### config.mk
export PLATFORM = ihp-sg13g2
export DESIGN_NAME = smem_arbiter
export DESIGN_NICKNAME = d
export VERILOG_FILES = /design/src/rtl/smem_arbiter_pkg.sv /design/src/rtl/smem_arbiter_rr_pick.sv /design/src/rtl/smem_arbiter.sv
export SDC_FILE = /design/constraint.sdc
export NUM_CORES = 1
export LEC_CHECK = 0
export ABC_AREA = 1
export ABC_CLOCK_PERIOD_IN_PS = 2100
export BUFFER_PORTS_ARGS = -buffer_cell sg13g2_buf_2
export CELL_PAD_IN_SITES_DETAIL_PLACEMENT = 0
export CELL_PAD_IN_SITES_GLOBAL_PLACEMENT = 1
export CORE_AREA = 35 35 215 218
export DETAILED_ROUTE_END_ITERATION = 10
export DIE_AREA = 0 0 250 253
export PLACE_DENSITY = 0.95
export SLEW_MARGIN = 20
export SYNTH_ARGS = -nofsm -noshare
export SYNTH_HDL_FRONTEND = slang
export SYNTH_SLANG_ARGS = --single-unit
### constraint.sdc
create_clock -name i_clk -period 2.1 [get_ports i_clk]
set_input_delay 0.21 -clock i_clk [delete_from_list [all_inputs] [get_ports i_clk]]
set_output_delay 0.21 -clock i_clk [all_outputs]
set_load 0.03 [all_outputs]
### src/rtl/smem_arbiter_pkg.sv
// Shared types for the shared-memory arbiter: bus geometry, access type and FSM encoding.
package smem_arbiter_pkg;

    localparam int USIZE     = 16;
    localparam int MAX_ELEMS = 5;
    localparam int BUS_W     = USIZE * MAX_ELEMS;
    localparam int ADDR_BITS = 16;

    typedef logic [ADDR_BITS-1:0] addr_t;

    typedef enum logic {
        ARB_RD = 1'b0,
        ARB_WR = 1'b1
    } arb_type_e;

    typedef logic [1:0] arb_state_e;

    localparam arb_state_e ST_IDLE    = 2'd0;
    localparam arb_state_e ST_OWN     = 2'd1;
    localparam arb_state_e ST_RELEASE = 2'd2;

endpackage

### src/rtl/smem_arbiter_rr_pick.sv
// Combinational rotating-priority picker: first set request at or above ptr, wrapping.
module rr_pick #(
    parameter int N_PROC = 4,
    parameter int PTR_W  = $clog2(N_PROC)
) (
    input  logic [N_PROC-1:0] req,
    input  logic [PTR_W-1:0]  ptr,
    output logic              found,
    output logic [PTR_W-1:0]  idx
);

    logic [PTR_W:0]   sum;
    logic [PTR_W-1:0] pos;

    // Scan from the farthest offset down so the nearest request is written last.
    always_comb begin
        found = 1'b0;
        idx   = '0;
        sum   = '0;
        pos   = '0;
        for (int off = N_PROC - 1; off >= 0; off--) begin
            sum = {1'b0, ptr} + (PTR_W + 1)'(off);
            if (sum >= (PTR_W + 1)'(N_PROC)) begin
                sum = sum - (PTR_W + 1)'(N_PROC);
            end
            pos = sum[PTR_W-1:0];
            if (req[pos]) begin
                found = 1'b1;
                idx   = pos;
            end
        end
    end

endmodule

### src/rtl/smem_arbiter.sv
// Round-robin owner arbiter for one single-port shared memory shared by N_PROC PEs.
module smem_arbiter
    import smem_arbiter_pkg::*;
#(
    parameter int N_PROC   = 4,
    parameter int ADDR_W   = 16,
    parameter int MAX_HOLD = 8
) (
    input  logic                      i_clk,
    input  logic                      i_rstn,
    input  logic [N_PROC-1:0]         i_req_rd,
    input  logic [N_PROC-1:0]         i_req_wr,
    input  logic [N_PROC*ADDR_W-1:0]  i_addr,
    input  logic [N_PROC*BUS_W-1:0]   i_wdata,
    input  logic [N_PROC*3-1:0]       i_wr_size,
    output logic [N_PROC-1:0]         o_grant_rd,
    output logic [N_PROC-1:0]         o_grant_wr,
    output logic [BUS_W-1:0]          o_rdata,
    output logic                      o_mem_en,
    output logic                      o_mem_we,
    output logic [ADDR_W-1:0]         o_mem_addr,
    output logic [BUS_W-1:0]          o_mem_wdata,
    output logic [2:0]                o_mem_wsize,
    input  logic [BUS_W-1:0]          i_mem_rdata,
    output logic [1:0]                o_dbg_state,
    output logic [$clog2(N_PROC)-1:0] o_dbg_ptr
);

    localparam int PTR_W = $clog2(N_PROC);
    localparam int CNT_W = $clog2(MAX_HOLD + 1);

    arb_state_e       state;
    arb_type_e        typ;
    logic [PTR_W-1:0] ptr;
    logic [PTR_W-1:0] owner;
    logic [CNT_W-1:0] hold_cnt;

    logic             pick_found;
    logic [PTR_W-1:0] pick_idx;
    logic             own_req;
    logic             owning;
    logic [PTR_W-1:0] owner_next;

    rr_pick #(
        .N_PROC (N_PROC),
        .PTR_W  (PTR_W)
    ) u_pick (
        .req   (i_req_rd | i_req_wr),
        .ptr   (ptr),
        .found (pick_found),
        .idx   (pick_idx)
    );

    assign own_req    = (typ == ARB_WR) ? i_req_wr[owner] : i_req_rd[owner];
    assign owning     = (state == ST_OWN);
    assign owner_next = (owner == PTR_W'(N_PROC - 1)) ? '0 : owner + 1'b1;

    always_ff @(posedge i_clk or negedge i_rstn) begin
        if (!i_rstn) begin
            state    <= ST_IDLE;
            typ      <= ARB_RD;
            ptr      <= '0;
            owner    <= '0;
            hold_cnt <= '0;
        end else begin
            case (state)
                ST_IDLE: begin
                    if (pick_found) begin
                        owner    <= pick_idx;
                        typ      <= arb_type_e'(i_req_wr[pick_idx]);
                        hold_cnt <= '0;
                        state    <= ST_OWN;
                    end
                end
                ST_OWN: begin
                    if (hold_cnt != CNT_W'(MAX_HOLD)) begin
                        hold_cnt <= hold_cnt + 1'b1;
                    end
                    // A type switch is just a drop: the PE re-competes from IDLE.
                    if (!own_req) begin
                        ptr   <= owner_next;
                        state <= ST_IDLE;
                    end else if (hold_cnt >= CNT_W'(MAX_HOLD - 2)) begin
                        // hold_cnt is about to reach MAX_HOLD-1: cap the tenure.
                        ptr   <= owner_next;
                        state <= ST_RELEASE;
                    end
                end
                ST_RELEASE: state <= ST_IDLE;
                default:    state <= ST_IDLE;
            endcase
        end
    end

    // Grants decode registered state only; the live request gates just the memory strobe.
    always_comb begin
        o_grant_rd = '0;
        o_grant_wr = '0;
        if (owning) begin
            if (typ == ARB_WR) o_grant_wr[owner] = 1'b1;
            else               o_grant_rd[owner] = 1'b1;
        end
    end

    always_comb begin
        o_mem_en    = owning && own_req;
        o_mem_we    = owning && (typ == ARB_WR);
        o_mem_addr  = '0;
        o_mem_wdata = '0;
        o_mem_wsize = '0;
        if (o_mem_en) begin
            o_mem_addr  = i_addr[int'(owner)*ADDR_W +: ADDR_W];
            o_mem_wdata = i_wdata[int'(owner)*BUS_W +: BUS_W];
            o_mem_wsize = i_wr_size[int'(owner)*3 +: 3];
        end
    end

    assign o_rdata     = i_mem_rdata;
    assign o_dbg_state = state;
    assign o_dbg_ptr   = ptr;

endmodule

### ihp-sg13g2_excerpts/config.mk
# Some lines of ihp-sg13g2/config.mk
# The design's config.mk overrides what is set with ?=.
export DONT_USE_CELLS += \
sg13g2_lgcp_1 \
sg13g2_sighold \
sg13g2_slgcp_1 \
sg13g2_dfrbp_2
export IO_PLACER_V ?= Metal2
export IO_PLACER_H ?= Metal3
export CORE_MARGIN ?= 17.5
export PLACE_DENSITY ?= 0.65
export MIN_ROUTING_LAYER    ?= Metal2
export MAX_ROUTING_LAYER    ?= Metal5
### ihp-sg13g2_excerpts/tech.lef
# Some lines of ihp-sg13g2/lef/sg13g2_tech.lef
LAYER Metal1
  TYPE ROUTING ;
  DIRECTION HORIZONTAL ;
  PITCH 0.42 ;
  WIDTH 0.16 ;
END Metal1
LAYER Metal2
  TYPE ROUTING ;
  DIRECTION VERTICAL ;
  PITCH 0.48 ;
  WIDTH 0.20 ;
END Metal2
LAYER Metal3
  TYPE ROUTING ;
  DIRECTION HORIZONTAL ;
  PITCH 0.42 ;
  WIDTH 0.20 ;
END Metal3
LAYER Metal4
  TYPE ROUTING ;
  DIRECTION VERTICAL ;
  PITCH 0.48 ;
  WIDTH 0.20 ;
END Metal4
LAYER Metal5
  TYPE ROUTING ;
  DIRECTION HORIZONTAL ;
  PITCH 0.42 ;
  WIDTH 0.20 ;
END Metal5
# Some lines of ihp-sg13g2/lef/sg13g2_stdcell.lef
SITE CoreSite
  CLASS CORE ;
  SIZE 0.48 BY 3.78 ;
END CoreSite
### ihp-sg13g2_excerpts/setRC.tcl
# Some lines of ihp-sg13g2/setRC.tcl
# kohm/um and pF/um, for estimates until the routed wires are extracted.
set_layer_rc -layer Metal2 -resistance 2.53519E-03 -capacitance 1.69121E-04
set_layer_rc -layer Metal3 -resistance 1.54329E-03 -capacitance 1.82832E-04
set_layer_rc -layer Metal4 -resistance 6.31424E-04 -capacitance 1.66454E-04
set_layer_rc -layer Metal5 -resistance 6.84051E-04 -capacitance 8.57431E-05
set_wire_rc -signal -resistance 2.07259E-03 -capacitance 1.73072E-04
set_wire_rc -clock -resistance 2.48603E-03 -capacitance 1.44812E-04
### ihp-sg13g2_excerpts/cells.lib
/* An excerpt, not the whole library; the values are those that the flow read. It holds, for a
   selection of cell families, the type with the most instances after synthesis of run 1. Some cells
   of the worst setup path after synthesis of run 1 are included. Delay tables are given for some
   arcs of that path, cut to the rows and columns near its slews and loads. Where several tables fit
   an arc's edges, the slowest sets its delay; tables that set no delay on this path are left out.
   Further tables are examples, with their first few index points only. Other cells, attributes and
   tables are omitted. */
/* ihp-sg13g2/lib/sg13g2_stdcell_typ_1p20V_25C.lib */
library (sg13g2_stdcell_typ_1p20V_25C) {
  delay_model : table_lookup;
  capacitive_load_unit (1,pf);
  leakage_power_unit : "1pW";
  time_unit : "1ns";
  voltage_unit : "1V";
  input_threshold_pct_fall : 50;
  input_threshold_pct_rise : 50;
  nom_temperature : 25;
  nom_voltage : 1.2;
  output_threshold_pct_fall : 50;
  output_threshold_pct_rise : 50;
  slew_lower_threshold_pct_fall : 20;
  slew_lower_threshold_pct_rise : 20;
  slew_upper_threshold_pct_fall : 80;
  slew_upper_threshold_pct_rise : 80;
  operating_conditions (sg13g2_stdcell_typ_1p20V_25C) {
    process : 1;
    temperature : 25;
    voltage : 1.2;
  }
  power_lut_template (POWER_7x7ds1) {
    variable_1 : input_transition_time;
    variable_2 : total_output_net_capacitance;
  }
  lu_table_template (TIMING_DELAY_7x7ds1) {
    variable_1 : input_net_transition;
    variable_2 : total_output_net_capacitance;
  }
  cell (sg13g2_a221oi_1) {
    area : 14.5152;
    pin (Y) {
      direction : "output";
      function : "!((A1*A2)+(B1*B2)+C1)";
      timing () {
        related_pin : "A1";
        timing_sense : negative_unate;
        timing_type : combinational;
        when : "(A2 * !B1 * !B2 * !C1)";
        cell_fall (TIMING_DELAY_7x7ds1) {
          index_1 ("0.0186, 0.0966");
          index_2 ("0.001, 0.0234, 0.039");
          values ( \
            "0.0513112, 0.151401, 0.216943", \
            "0.0874307, 0.193523, 0.25923" \
          );
        }
      }
    }
    pin (A1) {
      direction : "input";
      capacitance : 0.00296655;
      rise_capacitance : 0.00294125;
      fall_capacitance : 0.00299185;
    }
    pin (A2) {
      direction : "input";
      capacitance : 0.00300247;
      rise_capacitance : 0.00305076;
      fall_capacitance : 0.00295419;
    }
    pin (B1) {
      direction : "input";
      capacitance : 0.00292453;
      rise_capacitance : 0.00291621;
      fall_capacitance : 0.00293285;
    }
    pin (B2) {
      direction : "input";
      capacitance : 0.00302059;
      rise_capacitance : 0.00308525;
      fall_capacitance : 0.00295594;
    }
    pin (C1) {
      direction : "input";
      capacitance : 0.0028559;
      rise_capacitance : 0.00293337;
      fall_capacitance : 0.00277843;
    }
  }
  cell (sg13g2_a22oi_1) {
    area : 10.8486;
    cell_leakage_power : 138.865;
    pin (Y) {
      direction : "output";
      function : "!((A1*A2)+(B1*B2))";
      internal_power () {
        related_pin : "B2";
        rise_power (POWER_7x7ds1) {
          index_1 ("0.0186, 0.0966, 0.174");
          index_2 ("0.001, 0.0234");
          values ( \
            "0.00281697, 0.00308297", \
            "0.0025287, 0.00283682", \
            "0.00258575, 0.00281569" \
          );
        }
      }
    }
    pin (A1) {
      direction : "input";
      capacitance : 0.00310361;
      rise_capacitance : 0.00308057;
      fall_capacitance : 0.00312665;
    }
    pin (A2) {
      direction : "input";
      capacitance : 0.00309569;
      rise_capacitance : 0.00314706;
      fall_capacitance : 0.00304433;
    }
    pin (B1) {
      direction : "input";
      capacitance : 0.00303787;
      rise_capacitance : 0.00317505;
      fall_capacitance : 0.0029007;
    }
    pin (B2) {
      direction : "input";
      capacitance : 0.00301539;
      rise_capacitance : 0.00307879;
      fall_capacitance : 0.002952;
    }
  }
  cell (sg13g2_buf_1) {
    area : 7.2576;
    cell_leakage_power : 110.317;
    pin (X) {
      direction : "output";
      function : "A";
    }
    pin (A) {
      direction : "input";
      capacitance : 0.00226339;
      rise_capacitance : 0.00229273;
      fall_capacitance : 0.00223405;
    }
  }
  cell (sg13g2_buf_4) {
    area : 14.5152;
    pin (X) {
      direction : "output";
      function : "A";
      timing () {
        related_pin : "A";
        timing_sense : positive_unate;
        timing_type : combinational;
        cell_rise (TIMING_DELAY_7x7ds1) {
          index_1 ("0.0186, 0.0966");
          index_2 ("0.001, 0.0936");
          values ( \
            "0.0708627, 0.146472", \
            "0.112562, 0.189354" \
          );
        }
      }
    }
    pin (A) {
      direction : "input";
      capacitance : 0.00370215;
      rise_capacitance : 0.0038592;
      fall_capacitance : 0.00354511;
    }
  }
  cell (sg13g2_dfrbpq_1) {
    area : 48.9888;
    pin (Q) {
      direction : "output";
      function : "IQ";
      timing () {
        related_pin : "CLK";
        timing_sense : non_unate;
        timing_type : rising_edge;
        cell_rise (TIMING_DELAY_7x7ds1) {
          index_1 ("0.0186, 0.0966, 0.174");
          index_2 ("0.001, 0.0234");
          values ( \
            "0.156312, 0.221556", \
            "0.193883, 0.259702", \
            "0.219552, 0.28525" \
          );
        }
      }
    }
    pin (CLK) {
      direction : "input";
      capacitance : 0.00276968;
      rise_capacitance : 0.00296935;
      fall_capacitance : 0.00253673;
    }
    pin (D) {
      direction : "input";
      capacitance : 0.00141962;
      rise_capacitance : 0.00140953;
      fall_capacitance : 0.00142972;
    }
    pin (RESET_B) {
      direction : "input";
      capacitance : 0.00508666;
      rise_capacitance : 0.00509659;
      fall_capacitance : 0.00507838;
    }
    ff (IQ,IQN) {
      clear : "RESET_B'";
      clocked_on : "CLK";
      next_state : "D";
    }
  }
  cell (sg13g2_nand2_1) {
    area : 7.2576;
    cell_leakage_power : 81.2456;
    pin (Y) {
      direction : "output";
      function : "!(A*B)";
      timing () {
        related_pin : "A";
        timing_sense : negative_unate;
        timing_type : combinational;
        cell_rise (TIMING_DELAY_7x7ds1) {
          index_1 ("0.0186, 0.0966");
          index_2 ("0.001, 0.0234");
          values ( \
            "0.022718, 0.0868603", \
            "0.0437056, 0.129513" \
          );
        }
      }
    }
    pin (A) {
      direction : "input";
      capacitance : 0.00288593;
      rise_capacitance : 0.00292764;
      fall_capacitance : 0.00284422;
    }
    pin (B) {
      direction : "input";
      capacitance : 0.00297812;
      rise_capacitance : 0.00309603;
      fall_capacitance : 0.0028602;
    }
  }
  cell (sg13g2_nor2_1) {
    area : 7.2576;
    cell_leakage_power : 82.9235;
    pin (Y) {
      direction : "output";
      function : "!(A+B)";
    }
    pin (A) {
      direction : "input";
      capacitance : 0.00304068;
      rise_capacitance : 0.00301218;
      fall_capacitance : 0.00306918;
    }
    pin (B) {
      direction : "input";
      capacitance : 0.00291906;
      rise_capacitance : 0.00299277;
      fall_capacitance : 0.00284534;
    }
  }
  cell (sg13g2_nor2_2) {
    area : 10.8864;
    pin (Y) {
      direction : "output";
      function : "!(A+B)";
      timing () {
        related_pin : "B";
        timing_sense : negative_unate;
        timing_type : combinational;
        cell_rise (TIMING_DELAY_7x7ds1) {
          index_1 ("0.0186, 0.0966");
          index_2 ("0.001, 0.0234, 0.039");
          values ( \
            "0.0310609, 0.0993172, 0.144975", \
            "0.0515849, 0.133242, 0.179925" \
          );
        }
      }
    }
    pin (A) {
      direction : "input";
      capacitance : 0.00580332;
      rise_capacitance : 0.0057576;
      fall_capacitance : 0.00584904;
    }
    pin (B) {
      direction : "input";
      capacitance : 0.00560432;
      rise_capacitance : 0.00575112;
      fall_capacitance : 0.00545751;
    }
  }
}
# Cells and area after synthesis of run 1, for the excerpt's cell types
# cell_type n area_um2
set synth_cells_by_type {}
lappend synth_cells_by_type {a22oi_1 200 2169.7}
lappend synth_cells_by_type {buf_1 119 863.7}
lappend synth_cells_by_type {nand2_1 27 196.0}
lappend synth_cells_by_type {nor2_1 18 130.6}
lappend synth_cells_by_type {dfrbpq_1 11 538.9}
lappend synth_cells_by_type {nor2_2 5 54.4}
lappend synth_cells_by_type {a221oi_1 2 29.0}
lappend synth_cells_by_type {buf_4 1 14.5}
lappend synth_cells_by_type {{types not in the excerpt (17)} 189 2678.1}
lappend synth_cells_by_type {{all cells} 572 6674.9}

# Slew, load and delay along the worst setup path after synthesis of run 1
# No wires, ideal clock.
dict set report synth_path_start {
  kind {reg2out}
  launch_clk_at_ns 0.0000
}
# cell_type pins edge_in_out input_transition_ns load_cap_pF cell_delay_ns
set synth_path_arcs {}
lappend synth_path_arcs {dfrbpq_1 {CLK -> Q} {rise -> rise} 0.0000 0.0087 0.1698}
lappend synth_path_arcs {buf_8 {A -> X} {rise -> rise} 0.0467 0.0205 0.0772}
lappend synth_path_arcs {inv_2 {A -> Y} {rise -> fall} 0.0250 0.0055 0.0242}
lappend synth_path_arcs {nor2_2 {B -> Y} {fall -> rise} 0.0158 0.0096 0.0565}
lappend synth_path_arcs {buf_4 {A -> X} {rise -> rise} 0.0616 0.0240 0.1128}
lappend synth_path_arcs {a221oi_1 {A1 -> Y} {rise -> fall} 0.0424 0.0028 0.0707}
lappend synth_path_arcs {nand2_1 {A -> Y} {fall -> rise} 0.0677 0.0091 0.0640}
lappend synth_path_arcs {nand2_2 {B -> Y} {rise -> fall} 0.0565 0.0055 0.0554}
lappend synth_path_arcs {nor2_2 {B -> Y} {fall -> rise} 0.0473 0.0358 0.1483}
lappend synth_path_arcs {inv_2 {A -> Y} {rise -> fall} 0.1644 0.0168 0.0780}
lappend synth_path_arcs {buf_16 {A -> X} {fall -> fall} 0.0561 0.1676 0.1108}
lappend synth_path_arcs {buf_16 {A -> X} {fall -> fall} 0.0477 0.0550 0.0866}
lappend synth_path_arcs {a21oi_2 {B1 -> Y} {fall -> rise} 0.0271 0.0300 0.1304}
dict set report synth_capture {
  t_arrival_ns 1.1848
  required_time_ns 1.8900
  path_slack_ns 0.7052
}

==> metrics.txt, run 1 <==
n_diodes 0; Total GRT Usage 9.25%; compound-gate portion of the synthesized area 57.4%; critical path class flop to output port; wire length per cell 45.6 um; Vias/cell 6.21; Final Power 5.96 mW; status complete, no violations; leakage 1390 nW; Crit Reg-Reg Startpoint o_dbg_ptr[0]$_DFFE_PN0P_; Net Switching 3.71 mW; Final Max Tran Viols 0; Reg-to-Reg End typ$_DFFE_PN0P_; Cells after Synth 572; CP Launch Type flop; first-pass GRT wire length 61.1 mm; H-tree Lvls 1; Ports 679; DRC errors left 0; largest net degree at the start of global routing 9; final setup vio count 0; Max VDD drop 9030 uV; Reg2Reg Setup Slack 710 ps; routed vias 6513; core area 0.0319 sq mm; well tap count 0; Reg power frac 7.9%; initial antenna violation count 0; pins over their fanout limit 0; GR Util Metal2 23.0%; final net count 1536; layout cell share with drive strength beyond 1 62.6%; unrepaired setup endpoints after global routing no; FP Rows 47; CTS buffer count 3; clk_skew 1.76 ps; Worst-Margin Slew 271 ps; clk slew on worst S/H paths 30 ps; hold_buf cts 0; Final Wtd Congestion 0.640; GR Layer Usage Metal4 0.702%; CTS resizes 0; xor/xnor share of the synthesized area 0.435%; DRT antenna net count 0; CTS tree done; Initial Util 21.0%; Synth Cell Area 0.00668 sq mm; switch share 62.2%; GRT busiest layer Metal2; simple logic cell fraction of the synthesized area 9.60%; Synth warnings 1; Clock Tree Buf Depth 2; fillers 2228; Area growth syn-to-layout 60.4%; clock network power share 2.7%; Worst Reg-to-Reg Cells 12; Final min period 1900 ps; final period utilization 90.4%; Worst EP arrival 1690 ps; final WL 47.9 mm; main combinational cell family by area after synthesis compound AO/OA/AOI/OAI gates; HPWL Detailed 44.1 mm; die height 253 um; Pint 2.25 mW; fmax 0.527 GHz; fin worst setup slack 201 ps; Metal3 Usage GRT 13.8%; Max Fanout on Critical Path 8; GR Overflow Total 0; Final TNS setup 0 ps; postcts setup bufs 0; critical path capture point type output port; Chip Area, Yosys 0.00667 sq mm; Syn Area/Cell 11.7 sq um; dpl ws 225 ps; Synth Net Count 1058; vias in the first global route 6307; critical path required time 1890 ps; Port Buffers 518; CTS Sinks 11; unique cell type count in the Yosys netlist 25; die width 250 um; Maximum Capacitance Violations 0; Logic pwr share 89.4%; Seq cells post-synth 11; Final Hold Fails 0; HP Class primary input to asynchronous set/reset pin; starting DRC count in detailed routing 601; clock root buffer buf_8; Clock Latency Late Sink 130 ps; max_slew headroom 89.2%; register area share after synthesis 8.07%; mux cell area share after synthesis 0%; Die Area 0.0633 sq mm; total power divided by cell area 556 mW/mm^2; drt pass-1 iters 4
state kept, by name, indices dropped and copies added, names as in the netlist:
signal and count:
owner 2, hold_cnt 4, o_dbg_ptr 2, typ 1
o_dbg_state 2
cell families after synthesis:
family                 count (synthesis)
AND/OR/NAND/NOR                       76
AO/OA/AOI/OAI                        322
buffers and inverters                161
flip-flops                            11
XOR/XNOR                               2
worst max-delay path by stage:
stage                              start         endpoint  slack, ps  depth (start not counted)
floorplan           owner[1]$_DFFE_PN0P_  o_mem_wdata[50]        710                         12
finish              owner[0]$_DFFE_PN0P_    o_mem_addr[7]        200                          9
global placement    owner[0]$_DFFE_PN0P_    o_mem_addr[6]        220                          7
detailed placement  owner[1]$_DFFE_PN0P_  o_mem_wdata[64]        220                          7
global route        owner[1]$_DFFE_PN0P_   o_mem_addr[13]         40                         13
CTS                 owner[1]$_DFFE_PN0P_  o_mem_wdata[64]         70                          7
power by group through the flow:
stage / combinational (mW) / clock [mW] / sequential [mW]
after global routing: 5.73 / 0.174 / 0.480
after CTS: 5.34 / 0.164 / 0.469
after floorplan: 4.00 / 0 / 0.478
after detailed placement: 5.32 / 0 / 0.471
final: 5.33 / 0.162 / 0.469
after global placement: 5.27 / 0 / 0.469
per-stage QoR:
step | util, % | area [sq um] | hold slack (ps) | cells
after global routing | 33.6 | 10700 | 280 | 1049
final | 33.6 | 10700 | 283 | 1049
after floorplan | - | 6680 | 284 | 572
after CTS | 33.6 | 10700 | 276 | 1049
after detailed placement | 33.3 | 10600 | 307 | 1045
after global placement | 33.3 | 10600 | 301 | 1045
cells in the mapped netlist:
| cell type | instances | area [sq um] |
|---|---|---|
| nand2_1 | 27 | 196 |
| nor3_1 | 1 | 9.07 |
| nand2b_1 | 1 | 9.07 |
| nand2_2 | 9 | 98.0 |
| buf_2 | 3 | 27.2 |
| dfrbpq_1 | 11 | 539 |
| nand3_1 | 13 | 118 |
| inv_1 | 18 | 98.0 |
| buf_4 | 1 | 14.5 |
| a221oi_1 | 2 | 29.0 |
| buf_1 | 119 | 864 |
| nor2b_2 | 2 | 25.4 |
| inv_2 | 4 | 29.0 |
| nor2_2 | 5 | 54.4 |
| o21ai_1 | 11 | 99.8 |
| xor2_1 | 1 | 14.5 |
| buf_16 | 11 | 499 |
| buf_8 | 4 | 94.3 |
| xnor2_1 | 1 | 14.5 |
| a21oi_1 | 9 | 81.6 |
| nor2_1 | 18 | 131 |
| a21o_1 | 1 | 12.7 |
| a22oi_1 | 200 | 2170 |
| inv_4 | 1 | 10.9 |
| a21oi_2 | 99 | 1440 |
worst max-delay path, stage by stage (launching register included):
cell      delay (ps)
dfrbpq_1         240
inv_1             70
nor2_1           180
buf_2            180
buf_1            180
buf_1            170
buf_1            200
a22oi_1          130
a21oi_2           80
buf_2            140
metal layers:
metal   vias to the layer above  wire length [um]
Metal1                     3069                 -
Metal2                     3096             24600
Metal3                      332             20300
Metal4                       16              2440
Metal5                        -               545
layout make-up:
class | instances | area (sq um) | share of cell area [%]
inverter | 23 | 138 | 1.29
multi-input combinational | 400 | 4510 | 42.1
sequential | 11 | 539 | 5.03
timing repair buffer | 611 | 5450 | 50.9
clock buffer | 3 | 70.8 | 0.660
clock inverter | 1 | 5.44 | 0.0508
layout by cell type (no fill, tap or decap), types with 2 or more instances in the layout:
| cell type | count |
|---|---|
| nor2b_2 | 2 |
| buf_2 | 525 |
| inv_1 | 19 |
| buf_1 | 78 |
| nand3_1 | 13 |
| o21ai_1 | 11 |
| nor2_1 | 17 |
| nand2_2 | 9 |
| a221oi_1 | 2 |
| a21oi_2 | 99 |
| nand2_1 | 27 |
| dfrbpq_1 | 11 |
| a22oi_1 | 200 |
| a21oi_1 | 9 |
| inv_2 | 4 |
| buf_4 | 7 |
| nor2_2 | 6 |
| buf_8 | 4 |
(Power assumes the default switching activity.)
==> run 2, diff against run 1 <==
Settings changed: ABC_CLOCK_PERIOD_IN_PS 2100 to 1800, CORE_AREA 35 35 215 218 to 25 25 214 217, DIE_AREA 0 0 250 253 to 0 0 239 242, PLACE_DENSITY 0.95 to 0.92.
Clock period 2.1 ns to 1.8 ns, I/O delays scaled along.
==> run 2 against run 1 <==
First-iteration DRC count decreased by 21%. Hold slack got worse by 35 ps. Critical path depth decreased by 1. Sequential share of layout area about the same. Design area increased by 0.19%. Total power increased by 15%. Critical path type unchanged.
==> metrics.txt, run 2 (synthesis gave the netlist of run 1 again) <==
initial antenna violation count 0; HPWL Detailed 38.3 mm; clk_skew 0.836 ps; routed vias 6431; drt pass-1 iters 5; GR Overflow Total 0; Final Hold Fails 0; Max VDD drop 13600 uV; commonest non-fill, non-tap cells in the layout buf_2 (538), a22oi_1 (200), a21oi_2 (99); well tap count 0; FP Rows 50; final setup vio count 0; leakage 1620 nW; Port Buffers 518; hold_buf cts 0; critical path capture point type output port; clk slew on worst S/H paths 30 ps; dpl ws 120 ps; core area 0.0356 sq mm; max reg flops 4; Clock Latency Late Sink 130 ps; H-tree Lvls 1; die width 239 um; Pint 2.65 mW; DRC errors left 0; vias in the first global route 6534; starting DRC count in detailed routing 477; largest net degree at the start of global routing 9; Logic pwr share 89.4%; postcts setup bufs 0; Hold WS 248 ps; layout cell share with drive strength beyond 1 64.1%; status complete, no violations; first-pass GRT wire length 56.1 mm; n_diodes 0; Final min period 1680 ps; Final Max Tran Viols 0; CTS buffer count 3; Reg power frac 7.9%; post-route cell area 0.0107 sq mm; Maximum Capacitance Violations 0; fin worst setup slack 122 ps; DRT antenna net count 0; HP Class primary input to asynchronous set/reset pin; Worst-Margin Slew 214 ps; final period utilization 93.2%; Area growth syn-to-layout 60.7%; Vias/cell 6.14; Net Switching 4.23 mW; die height 242 um; Ports 679; pins over their fanout limit 0; critical path class flop to output port; critical path required time 1620 ps; Top reg by flops hold_cnt; final WL 42.0 mm; max_slew headroom 91.5%; most common cell after layout, fill and taps aside buf_2; fillers 2481; Max Fanout on Critical Path 8; Initial Util 18.8%; CTS tree done; Post-DP Area 0.0106 sq mm; Clock Tree Buf Depth 2; clock network power share 2.7%; Die Area 0.0578 sq mm; clock root buffer buf_8; wire length per cell 40.1 um; final net count 1535; CP Launch Type flop; Final Wtd Congestion 0.625; Total GRT Usage 8.85%; total power divided by cell area 641 mW/mm^2; switch share 61.5%; CTS Sinks 11; Worst EP arrival 1500 ps; fmax 0.596 GHz
## run 2: cell types whose count changed in the layout (fill, tap and decap cells not counted), sizes merged
cell  before  now
buf      614  613
## run 2: area by class of cell
class,count,area (sq um),area share [%]
Timing Repair Buffer,610,5470,50.9
Multi-Input combinational cell,400,4510,42.0
Sequential cell,11,541,5.04
Inverter,23,142,1.32
Clock buffer,3,70.8,0.659
Clock inverter,1,5.44,0.0507
## run 2: worst max-delay path: stages, from the launching register on
cell and delay, ps:
dfrbpq_1 240, nand2_2 130, inv_1 70, buf_2 180, buf_1 190, buf_1 200
a22oi_1 140, a21oi_2 80, buf_2 130
## run 2: power by group through the flow
stage	sequential [mW]	clock [mW]	combinational (mW)
final	0.546	0.186	6.15
after global routing	0.559	0.197	6.63
after CTS	0.544	0.188	6.08
after detailed placement	0.545	0	6.07
after global placement	0.542	0	6.01
after floorplan	0.558	0	4.66
## run 2: stage by stage
stage / total power, mW / cells / TNS, ps / util [%]
after detailed placement: 6.61 / 1044 / 0 / 29.8
final: 6.88 / 1048 / 0 / 30.2
after global placement: 6.55 / 1044 / 0 / 29.8
after global routing: 7.38 / 1048 / -29.4 / 30.2
after floorplan: 5.22 / 572 / 0 / -
after CTS: 6.82 / 1048 / 0 / 30.0
## run 2: repair_timing
action	CTS	global route
gates cloned	0	0
setup endpoints to repair	8	90
pin swaps	0	0
resized for setup	1	18
## run 2: per-layer routing
metal / vias up / track usage [%] / wire length [um]
Metal5: - / 0.784 / 972
Metal4: 20 / 0.993 / 2620
Metal3: 307 / 13.3 / 17700
Metal2: 3039 / 21.2 / 20600
Metal1: 3065 / - / -
## run 2: worst paths after layout
| check | start | end | slack, ps | cells past startpoint |
|---|---|---|---|---|
| worst max-delay path | owner[0]$_DFFE_PN0P_ | o_mem_wdata[42] | 120 | 8 |
| worst min-delay path | i_rstn | owner[0]$_DFFE_PN0P_ | 250 | 1 |
| worst max register to register | o_dbg_ptr[0]$_DFFE_PN0P_ | typ$_DFFE_PN0P_ | 450 | 13 |
| worst min register to register | hold_cnt[0]$_DFFE_PN0P_ | hold_cnt[2]$_DFFE_PN0P_ | 310 | 2 |
| max in group asynchronous | i_rstn | o_dbg_state[1]$_DFFE_PN0P_ | 1280 | 2 |
| min in group i_clk | hold_cnt[0]$_DFFE_PN0P_ | hold_cnt[2]$_DFFE_PN0P_ | 310 | 2 |
==> run 3, diff against run 2 <==
Settings changed: CORE_AREA 25 25 214 217 to 25 25 211 214, DIE_AREA 0 0 239 242 to 0 0 236 239, PLACE_DENSITY 0.92 to 0.94, SYNTH_HIERARCHICAL from default to 1.
==> run 3 against run 2 <==
First-iteration DRC count up 28%. Area after synthesis down 13%. Maximum frequency down 1.4%. Global-route usage up 0.12 points. Design area down 4.1%. Clock skew up 0.90 ps. Highest routed layer unchanged.
==> metrics.txt, run 3 <==
status complete, no violations; HPWL Detailed 38.2 mm; CP max stage cell dfrbpq_1; commonest cells in the synthesized netlist a22oi_1 (199), buf_1 (126), a21oi_1 (106), nand2_1 (26), inv_1 (23); Worst-Margin Slew 314 ps; Synth Cell Area 0.00578 sq mm; drt pass-1 iters 5; DRT antenna net count 0; DRC errors left 0; critical path capture point type output port; FP Rows 49; clock root buffer buf_8; Final Power 6.56 mW; layout cell share with drive strength beyond 1 53.3%; Final Util 30.0%; Area growth syn-to-layout 78.0%; first-pass GRT wire length 55.4 mm; CP Buf/Inv Count 6; DRT Metal2 WL 21.8 mm; Synth warnings 4; CP Launch Type flop; max_slew headroom 87.5%; Die Area 0.0564 sq mm; clk slew on worst S/H paths 30 ps; most common cell in the netlist a22oi_1; Post-DP Area 0.0102 sq mm; CTS tree done; most common cell after layout, fill and taps aside buf_2; GR Overflow Total 0; max reg flops 4; Synth Flop Type dfrbpq_1; total power divided by cell area 637 mW/mm^2; Cells after Synth 579; Synth top area share 37.4%; Total GRT Usage 8.97%; Clock Tree Buf Depth 2; H-tree Lvls 1; hold_buf cts 0; largest net degree at the start of global routing 9; fmax 0.588 GHz; HP Class primary input to asynchronous set/reset pin; Max VDD drop 11700 uV; wire length per cell 39.8 um; CP max stage delay 230 ps; Ports 679; Worst EP arrival 1520 ps; CTS buffer count 3; final setup vio count 0; cell taking the most area after synthesis a22oi_1; Maximum Capacitance Violations 0; Max Fanout on Critical Path 8; fillers 2429; well tap count 0; synth top area cells a22oi_1 (37%), a21oi_1 (17%), buf_1 (16%), dfrbpq_1 (9.3%), nand2_1 (3.3%); final net count 1546; initial antenna violation count 0; Vias/cell 6.19; Final min period 1700 ps; clk_skew 1.73 ps; unique cell type count in the Yosys netlist 24; Top reg by flops hold_cnt; critical path required time 1620 ps; Seq cells post-synth 11; Synth Net Count 1065; vias in the first global route 6344; Metal4 WL 2.02 mm; commonest non-fill, non-tap cells in the layout buf_2 (533), a22oi_1 (199), a21oi_1 (106); Final Hold Fails 0; Syn Area/Cell 9.99 sq um; Chip Area, Yosys 0.00578 sq mm; die height 239 um; leakage 1560 nW; final WL 42.2 mm; WL Metal3 18.1 mm; final period utilization 94.5%; critical path class flop to output port; CTS Sinks 11; n_diodes 0; Clock Latency Late Sink 130 ps; die width 236 um; pins over their fanout limit 0; register area share after synthesis 9.33%; core area 0.0343 sq mm; CP cell instances inv_1 > nor2_2 > buf_8 > a21oi_1 > nand2_1 > nand3_1 > buf_4 > buf_2 > buf_1 > a21oi_1 > buf_2; CP top delay family buffers and inverters; Initial Util 16.9%; routed vias 6550; Port Buffers 518; starting DRC count in detailed routing 612; post-route cell area 0.0103 sq mm; Reg2Reg Setup Slack 200 ps; Final Wtd Congestion 0.648; Final Max Tran Viols 0
run 3: where the power goes:
part / internal, mW / switching [mW]
Sequential: 0.484 / 0.0794
Clock: 0.124 / 0.0600
Combinational: 1.98 / 3.82
run 3: worst reg2reg max path, stage delays in order (launching register included):
cell,delay [ps]
dfrbpq_1,270
buf_1,200
nand2_1,110
nand2_2,60
nor2_1,50
nand2_1,70
nand3b_1,290
nand3b_1,240
nand3_1,120
o21ai_1,60
run 3: per-stage QoR:
stage	setup TNS [ps]	cells	setup slack [ps]	hold slack (ps)
after floorplan	0	579	503	277
after global routing	-52.2	1059	-14.7	307
final	0	1059	99.4	306
after CTS	0	1058	29.6	300
after detailed placement	0	1054	186	342
after global placement	0	1054	226	328
run 3: cell type report:
class	instances	area, sq um	area share [%]
clock buffers	3	70.8	0.687
clock inverters	1	5.44	0.0529
inverters	24	136	1.32
multi-input cells	405	4020	39.0
flip-flops and latches	11	539	5.23
repair buffers	615	5530	53.7
run 3: logic make-up after synthesis:
logic type             after synthesis  share of synthesized area (%)
AO/OA/AOI/OAI                      315                           55.6
XOR/XNOR                             3                          0.754
buffers and inverters              163                           21.3
flip-flops                          11                           9.33
AND/OR/NAND/NOR                     87                           13.0
run 3: what timing repair did:
item | CTS | global route
endpoints found under the hold margin | 0 | 0
setup endpoints to repair | 0 | 58
setup buffers | 0 | 1
gates resized for setup | 0 | 5
run 3: worst paths after layout:
kind                                                from                       end  cells after the start
worst min-delay path                              i_rstn  o_dbg_ptr[1]$_DFFE_PN0P_                      1
worst min register to register   hold_cnt[0]$_DFFE_PN0P_   hold_cnt[0]$_DFFE_PN0P_                      2
min in group i_clk                           i_req_wr[0]           typ$_DFFE_PN0P_                      3
max in group asynchronous                         i_rstn   hold_cnt[0]$_DFFE_PN0P_                      2
worst max register to register  o_dbg_ptr[0]$_DFFE_PN0P_   hold_cnt[0]$_DFFE_PN0P_                      9
worst max-delay path                owner[0]$_DFFE_PN0P_           o_mem_wdata[39]                     11
run 3: metal layers:
| metal | vias up | GRT usage, % | share of wire (%) |
|---|---|---|---|
| Metal1 | 3087 | - | - |
| Metal2 | 3165 | 22.6 | 52 |
| Metal3 | 288 | 13.7 | 43 |
| Metal4 | 10 | 0.305 | 4.8 |
| Metal5 | - | 0.149 | 0.58 |
